$ cat src/rtl/usb_in_scheduler_if.sv
// Scheduler-side bus between usb_in_scheduler, USB rx/tx and ether2usb FIFO.
// master drives tokens/FIFO status, slave is the scheduler.
interface usb_in_scheduler_if;
    logic        in_token;
    logic        ack_rcvd;
    logic        frame_done;
    logic [10:0] frame_len;
    logic        fifo_empty;
    logic        tx_byte_req;
    logic        tx_complete;
    logic        tx_enable;
    logic        handshake_prep;
    logic [1:0]  handshake;
    logic        read_enable;
    logic [2:0]  frames_pending;
    logic        len_overflow;
    logic        xfer_error;

    modport master (
        output in_token, ack_rcvd, frame_done, frame_len,
        output fifo_empty, tx_byte_req, tx_complete,
        input  tx_enable, handshake_prep, handshake, read_enable,
        input  frames_pending, len_overflow, xfer_error
    );

    modport slave (
        input  in_token, ack_rcvd, frame_done, frame_len,
        input  fifo_empty, tx_byte_req, tx_complete,
        output tx_enable, handshake_prep, handshake, read_enable,
        output frames_pending, len_overflow, xfer_error
    );
endinterface

$ cat src/rtl/usb_in_scheduler.sv
// USB IN scheduler: queues Ethernet frame lengths and answers IN tokens
// with DATA0/DATA1 packets from the ether2usb FIFO, NAK, or timeout flush.
module usb_in_scheduler #(
    parameter int MAX_PKT     = 64,
    parameter int LEN_DEPTH   = 4,
    parameter int ACK_TIMEOUT = 1024
) (
    input  logic               clk,
    input  logic               n_rst,
    usb_in_scheduler_if.slave  bus
);
    localparam int AW = $clog2(LEN_DEPTH);
    localparam int CW = $clog2(ACK_TIMEOUT);

    typedef enum logic [2:0] {
        S_IDLE, S_NAK, S_SEND, S_WAIT, S_FLUSH
    } state_t;

    state_t      r_state;
    state_t      w_next;
    logic [10:0] r_q [LEN_DEPTH];
    logic [AW-1:0] r_rd;
    logic [AW-1:0] r_wr;
    logic [2:0]  r_cnt;
    logic        r_ovf;
    logic [10:0] r_rem;
    logic [10:0] r_pkt;
    logic        r_final;
    logic        r_active;
    logic        r_toggle;
    logic [CW-1:0] r_ack_cnt;

    logic        w_empty;
    logic        w_full;
    logic [10:0] w_rem_start;
    logic [10:0] w_pkt_start;
    logic        w_start;
    logic        w_byte;
    logic        w_flush_rd;
    logic        w_ack;
    logic        w_tmo;
    logic        w_flush_end;
    logic        w_pop;
    logic        w_push;

    assign w_empty     = (r_cnt == 3'd0);
    assign w_full      = (r_cnt == 3'(LEN_DEPTH));
    // A frame already in progress resumes from remaining, else from queue head.
    assign w_rem_start = r_active ? r_rem : r_q[r_rd];
    assign w_pkt_start = (w_rem_start > 11'(MAX_PKT)) ? 11'(MAX_PKT)
                                                      : w_rem_start;
    assign w_start     = (r_state == S_IDLE) && bus.in_token && !w_empty;
    assign w_byte      = (r_state == S_SEND) && bus.tx_byte_req &&
                         (r_pkt != 11'd0) && !bus.fifo_empty;
    assign w_flush_rd  = (r_state == S_FLUSH) && (r_rem != 11'd0) &&
                         !bus.fifo_empty;
    assign w_flush_end = (r_state == S_FLUSH) && (r_rem == 11'd0);
    assign w_ack       = (r_state == S_WAIT) && bus.ack_rcvd;
    assign w_tmo       = (r_state == S_WAIT) && !bus.ack_rcvd &&
                         (r_ack_cnt == CW'(ACK_TIMEOUT - 1));
    assign w_pop       = (w_ack && r_final) || w_flush_end;
    assign w_push      = bus.frame_done && (!w_full || w_pop);

    assign bus.frames_pending = r_cnt;
    assign bus.len_overflow   = r_ovf;

    // State register.
    always_ff @(posedge clk or negedge n_rst) begin
        if (!n_rst) r_state <= S_IDLE;
        else        r_state <= w_next;
    end

    // Next-state decode.
    always_comb begin
        w_next = r_state;
        unique case (r_state)
            S_IDLE:  if (bus.in_token) w_next = w_empty ? S_NAK : S_SEND;
            S_NAK:   w_next = S_IDLE;
            S_SEND:  if (bus.tx_complete) w_next = S_WAIT;
            S_WAIT: begin
                if (bus.ack_rcvd) w_next = S_IDLE;
                else if (w_tmo)   w_next = S_FLUSH;
            end
            S_FLUSH: if (r_rem == 11'd0) w_next = S_IDLE;
            default: w_next = S_IDLE;
        endcase
    end

    // Outputs decoded from state; pops follow the request in the same cycle.
    always_comb begin
        bus.tx_enable      = 1'b0;
        bus.handshake_prep = 1'b0;
        bus.handshake      = 2'b00;
        bus.read_enable    = 1'b0;
        bus.xfer_error     = 1'b0;
        unique case (r_state)
            S_NAK: begin
                bus.handshake_prep = 1'b1;
                bus.handshake      = 2'b10;
            end
            S_SEND: begin
                bus.tx_enable   = 1'b1;
                bus.handshake   = {1'b0, r_toggle};
                bus.read_enable = w_byte;
            end
            S_WAIT:  bus.xfer_error  = w_tmo;
            S_FLUSH: bus.read_enable = w_flush_rd;
            default: ;
        endcase
    end

    // Frame-length storage; contents need no reset, occupancy does.
    always_ff @(posedge clk) begin
        if (w_push) r_q[r_wr] <= bus.frame_len;
    end

    // Queue pointers, occupancy and sticky overflow.
    always_ff @(posedge clk or negedge n_rst) begin
        if (!n_rst) begin
            r_rd  <= '0;
            r_wr  <= '0;
            r_cnt <= 3'd0;
            r_ovf <= 1'b0;
        end else begin
            if (w_push) r_wr <= r_wr + 1'b1;
            if (w_pop)  r_rd <= r_rd + 1'b1;
            if (w_push && !w_pop)      r_cnt <= r_cnt + 3'd1;
            else if (!w_push && w_pop) r_cnt <= r_cnt - 3'd1;
            if (bus.frame_done && !w_push) r_ovf <= 1'b1;
        end
    end

    // Per-frame byte accounting, data toggle and ACK wait counter.
    always_ff @(posedge clk or negedge n_rst) begin
        if (!n_rst) begin
            r_rem     <= 11'd0;
            r_pkt     <= 11'd0;
            r_final   <= 1'b0;
            r_active  <= 1'b0;
            r_toggle  <= 1'b0;
            r_ack_cnt <= '0;
        end else begin
            if (w_start) begin
                r_rem    <= w_rem_start;
                r_pkt    <= w_pkt_start;
                // A full-size packet is never final: short-packet rule.
                r_final  <= (w_rem_start < 11'(MAX_PKT));
                r_active <= 1'b1;
            end else if (w_byte) begin
                r_pkt <= r_pkt - 11'd1;
                r_rem <= r_rem - 11'd1;
            end else if (w_flush_rd) begin
                r_rem <= r_rem - 11'd1;
            end
            if (w_pop) r_active <= 1'b0;
            if (w_ack)            r_toggle <= ~r_toggle;
            else if (w_flush_end) r_toggle <= 1'b0;
            if (r_state == S_SEND && bus.tx_complete) r_ack_cnt <= '0;
            else if (r_state == S_WAIT)               r_ack_cnt <= r_ack_cnt + 1'b1;
        end
    end

    a_stale_byte: assert property (@(posedge clk) disable iff (!n_rst)
        !(r_state == S_SEND && bus.tx_byte_req && bus.fifo_empty));

endmodule

$ cat src/flat_wrapper.sv
// flat-port wrapper written by rule: the top's interface ports become plain ports
module usb_in_scheduler_flat 
#(
    parameter int MAX_PKT     = 64,
    parameter int LEN_DEPTH   = 4,
    parameter int ACK_TIMEOUT = 1024
)
  (clk, n_rst, bus_in_token, bus_ack_rcvd, bus_frame_done, bus_frame_len, bus_fifo_empty, bus_tx_byte_req, bus_tx_complete, bus_tx_enable, bus_handshake_prep, bus_handshake, bus_read_enable, bus_frames_pending, bus_len_overflow, bus_xfer_error);
  usb_in_scheduler_if bus_i ();
  input  logic clk;
  input  logic n_rst;
  input wire logic [$bits(bus_i.in_token)-1:0] bus_in_token;
  input wire logic [$bits(bus_i.ack_rcvd)-1:0] bus_ack_rcvd;
  input wire logic [$bits(bus_i.frame_done)-1:0] bus_frame_done;
  input wire logic [$bits(bus_i.frame_len)-1:0] bus_frame_len;
  input wire logic [$bits(bus_i.fifo_empty)-1:0] bus_fifo_empty;
  input wire logic [$bits(bus_i.tx_byte_req)-1:0] bus_tx_byte_req;
  input wire logic [$bits(bus_i.tx_complete)-1:0] bus_tx_complete;
  output wire logic [$bits(bus_i.tx_enable)-1:0] bus_tx_enable;
  output wire logic [$bits(bus_i.handshake_prep)-1:0] bus_handshake_prep;
  output wire logic [$bits(bus_i.handshake)-1:0] bus_handshake;
  output wire logic [$bits(bus_i.read_enable)-1:0] bus_read_enable;
  output wire logic [$bits(bus_i.frames_pending)-1:0] bus_frames_pending;
  output wire logic [$bits(bus_i.len_overflow)-1:0] bus_len_overflow;
  output wire logic [$bits(bus_i.xfer_error)-1:0] bus_xfer_error;
  assign bus_i.in_token = bus_in_token;
  assign bus_i.ack_rcvd = bus_ack_rcvd;
  assign bus_i.frame_done = bus_frame_done;
  assign bus_i.frame_len = bus_frame_len;
  assign bus_i.fifo_empty = bus_fifo_empty;
  assign bus_i.tx_byte_req = bus_tx_byte_req;
  assign bus_i.tx_complete = bus_tx_complete;
  assign bus_tx_enable = bus_i.tx_enable;
  assign bus_handshake_prep = bus_i.handshake_prep;
  assign bus_handshake = bus_i.handshake;
  assign bus_read_enable = bus_i.read_enable;
  assign bus_frames_pending = bus_i.frames_pending;
  assign bus_len_overflow = bus_i.len_overflow;
  assign bus_xfer_error = bus_i.xfer_error;
  usb_in_scheduler #(.MAX_PKT(MAX_PKT), .LEN_DEPTH(LEN_DEPTH), .ACK_TIMEOUT(ACK_TIMEOUT)) u_core (.clk(clk), .n_rst(n_rst), .bus(bus_i));
endmodule
$ cat config.mk
export PLATFORM = asap7
export DESIGN_NAME = usb_in_scheduler_flat
export DESIGN_NICKNAME = d
export VERILOG_FILES = /design/src/rtl/usb_in_scheduler_if.sv /design/src/rtl/usb_in_scheduler.sv /design/src/flat_wrapper.sv
export SDC_FILE = /design/constraint.sdc
export NUM_CORES = 1
export LEC_CHECK = 0
export BUFFER_PORTS_ARGS = -buffer_cell BUFx2_ASAP7_75t_R
export CORE_MARGIN = 2.5
export CORE_UTILIZATION = 35
export CORNER = BC
export DETAILED_ROUTE_END_ITERATION = 10
export GPL_TIMING_DRIVEN = 1
export PLACE_DENSITY = 0.55
export SETUP_SLACK_MARGIN = 40.0
export SKIP_CTS_REPAIR_TIMING = 1
export SYNTH_ARGS = -nofsm -noshare
export SYNTH_HDL_FRONTEND = slang
export SYNTH_SLANG_ARGS = --single-unit
export TNS_END_PERCENT = 100
$ cat constraint.sdc
# times in ps, capacitances in fF
create_clock -name clk -period 388 [get_ports clk]
set_input_delay 19.4 -clock clk [delete_from_list [all_inputs] [get_ports clk]]
set_output_delay 19.4 -clock clk [all_outputs]
set_load 1 [all_outputs]
==> metrics.md <==
| Metric | Value |
|---|---|
| Outcome | `complete, but fails checks` |
| Failing checks | `hold timing` |
| DR WL/cell | `1.892 um` |
| Setup TNS | `0 ps` |
| HP Class | `primary input to asynchronous set/reset pin` |
| CTS root buf | `BUFx4` |
| Initial Util | `36.06%` |
| Warnings from Yosys | `1` |
| DIE WIDTH | `19.14 um` |
| Vias in the first global route | `4042` |
| Synth cell count leaders | `NOR2x1, DFFASRHQNx1, DFFHQNx1` |
| Seq cells post-synth | `90` |
| Multi-input logic area | `36.03 um2` |
| RSZ-0062 raised after global routing | `no` |
| Max Freq | `3614 MHz` |
| Clock Latency Late Sink | `50 ps` |
| Fillers | `941` |
| Pleak | `43.48 nW` |
| Largest net degree at the start of global routing | `47` |
| Reg-to-Reg Start | `u_core.r_rem[0]` |
| Max Cap Viol | `0` |
| Clock Sinks | `90` |
| Clock buffer depth | `2` |
| Clk slew on worst S/H paths | `22 ps` |
| Async SR Flop Fraction | `51.11%` |
| First-pass GRT wire length | `2068 um` |
| CTS H-tree lvls | `3` |
| Most common cell in the netlist | `NOR2x1` |
| Synth-to-layout area growth | `13.85%` |
| Share of post-route cells with drive strength above 1 | `35.38%` |
| Max-slew violation count | `0` |
| DR vias/cell | `6.571` |
| Avg Cell Area, Syn | `0.1417 um2` |
| Worst-margin pin slew | `159.3 ps` |
| DRC Markers | `0` |
| IO Count | `29` |
| Synth cell types | `36` |
| Crit Path Category | `flip-flop to output port` |
| Dominant synthesized flop cell | `DFFASRHQNx1` |
| Hpwl dp | `927.4 um` |
| Worst hold slack | `-5.422 ps` |
| CP startpoint kind | `flip-flop` |
| Final antenna-violating net count | `0` |
| WP data required | `369 ps` |
| Row count | `51` |
| Final nets | `599` |
| Cell count after placement | `645` |
| Core ar. | `194.1 um2` |
| Clk_skew | `4.385 ps` |
| Vias post-DR | `4514` |
| Num CTS Buffers | `9` |
| Power density over cell area | `22290 mW/mm2` |
| Worst vdd ir | `4117 uV` |
| Gr usage total | `4.324%` |
| Crit path max fanout | `14` |
| Final wirelength | `1300 um` |
| Worst EP arrival | `257 ps` |
| Fin crit period | `276.7 ps` |
| Synth area leader | `DFFASRHQNx1` |
| Routability-driven placement congestion ratio | `0.5376` |
| Final period utilization | `71.32%` |
| Die Y | `19.14 um` |
| Final setup violation count | `0` |
| Finished Layout Cells | `687` |
| Inserted Diodes | `0` |
| Tot Pwr | `1.776 mW` |
| Sequential element share of the synthesized area | `43.25%` |
| Fin. Hold Viols | `16` |
| Share of the synthesized area in the top cell type | `24.92%` |
| Area contributors post-synth | `DFFASRHQNx1, DFFHQNx1, NOR2x1` |
| Cell area after synthesis | `69.98 um2` |
| Crit. End Element | `output port` |
| Number of port buffers | `28` |
| CTS tree | `done` |
| Global route overflow | `0` |
| Slew headroom | `50.22%` |
| Setup crit start | `u_core.r_state[2]` |
| Reg area | `30.27 um2` |
| Die Area | `366.3 um2` |
| Syn Inst Count | `494` |
| Initial drt markers | `84` |
| Drt pass-1 iters | `3` |
path summary, 6_finish.rpt:
kind / endpoint / slack (ps) / depth (start not counted)
worst max-delay path: bus_read_enable / 111 / 4
worst min-delay path: u_core.r_ack_cnt[2] / -5 / 1
worst max register to register: u_core.r_q[1][4] / 114 / 6
worst min register to register: u_core.r_pkt[10] / 40 / 1
max in group asynchronous: u_core.r_rem[1] / 357 / 1
min in group clk: u_core.r_state[2] / 5 / 4
per-stage QoR:
| stage | hold WS (ps) | setup WS (ps) | utilization [%] | area (um2) |
|---|---|---|---|---|
| final | -5.422 | 111.3 | 41.06 | 79.68 |
| after global routing | 0.7066 | 98.76 | 41.06 | 79.68 |
| after CTS | -17.82 | 109.4 | 40.08 | 77.78 |
| after detailed placement | 39.00 | 116.0 | 38.52 | 74.77 |
| after global placement | 39.13 | 116.9 | 38.52 | 74.77 |
| after floorplan | 2.497 | 156.9 | - | 71.95 |
state kept, by name (all words and copies together), names as in the netlist, 2 cells and up:
signal,cells
u_core.r_rem,11
u_core.r_wr,2
u_core.r_rd,2
u_core.r_q,44
u_core.r_pkt,11
u_core.bus.frames_pending,3
u_core.r_state,3
u_core.r_ack_cnt,10
worst max-delay path: stages (launching register included):
cell,delay [ps]
DFFASRHQNx1,70
NAND2x1,27
OR4x1,40
OAI22x1,43
BUFx2,26
final cells by class:
cell class / instances / share of cell area [%]
multi-input combinational: 347 / 45.22
sequential: 90 / 37.99
timing repair buffer: 55 / 5.050
tap: 102 / 3.733
clock buffer: 12 / 2.800
tie: 46 / 2.525
inverter: 31 / 1.702
clock inverter: 4 / 0.9881
cells by family (layout without fill, tap and decap cells):
logic type / Yosys count / after routing / synth area share (%)
AOI/OAI and AO/OA: 138 / 138 / 21.88
xor gates and xnor gates: 23 / 23 / 5.271
buffers and inverters: 56 / 102 / 5.208
DFF: 90 / 90 / 43.25
other: 1 / 46 / 0.06250
and+or+nand+nor: 186 / 186 / 24.33
where the power goes:
group	switching (mW)	internal [mW]	total, mW	leakage (nW)
registers	0.153	0.574	0.726	12.0
logic	0.324	0.424	0.748	29.1
clock network	0.136	0.166	0.301	2.34
total	0.612	1.16	1.78	43.5
placed cells by master, fill, tap and decap left out, types with 2 or more instances in the layout:
cell           n
BUFx4          9
OAI21x1        8
AO22x1         6
OR3x1         11
AO222x2        4
OA21x2        16
OR2x2          4
DFFHQNx1      44
AND4x2         5
DFFASRHQNx1   46
OR4x1          9
AND4x1         7
BUFx24         3
AND3x1        27
BUFx2         54
AOI22x1        3
NAND2x1       23
AO211x2        3
XOR2x2         7
AOI211x1       2
INVx3          2
CKINVDCx5p33   2
AOI21x1        9
OAI22x1        4
TIEHIx1       46
AND2x2        38
XNOR2x2       16
NOR2x1        58
AO21x1        40
AO21x2        36
OA211x2        5
INVx1         31
routing by layer:
layer / GRT usage [%] / vias up / wire (um)
M6: 0 / 0 / 0
M5: 0.9601 / 0 / 19
M1: - / 1818 / -
M2: 10.63 / 2529 / 605
M3: 7.921 / 150 / 593
M4: 1.584 / 17 / 82
M7: 0 / - / 0
Note: power is estimated with default switching activity, not from simulation.
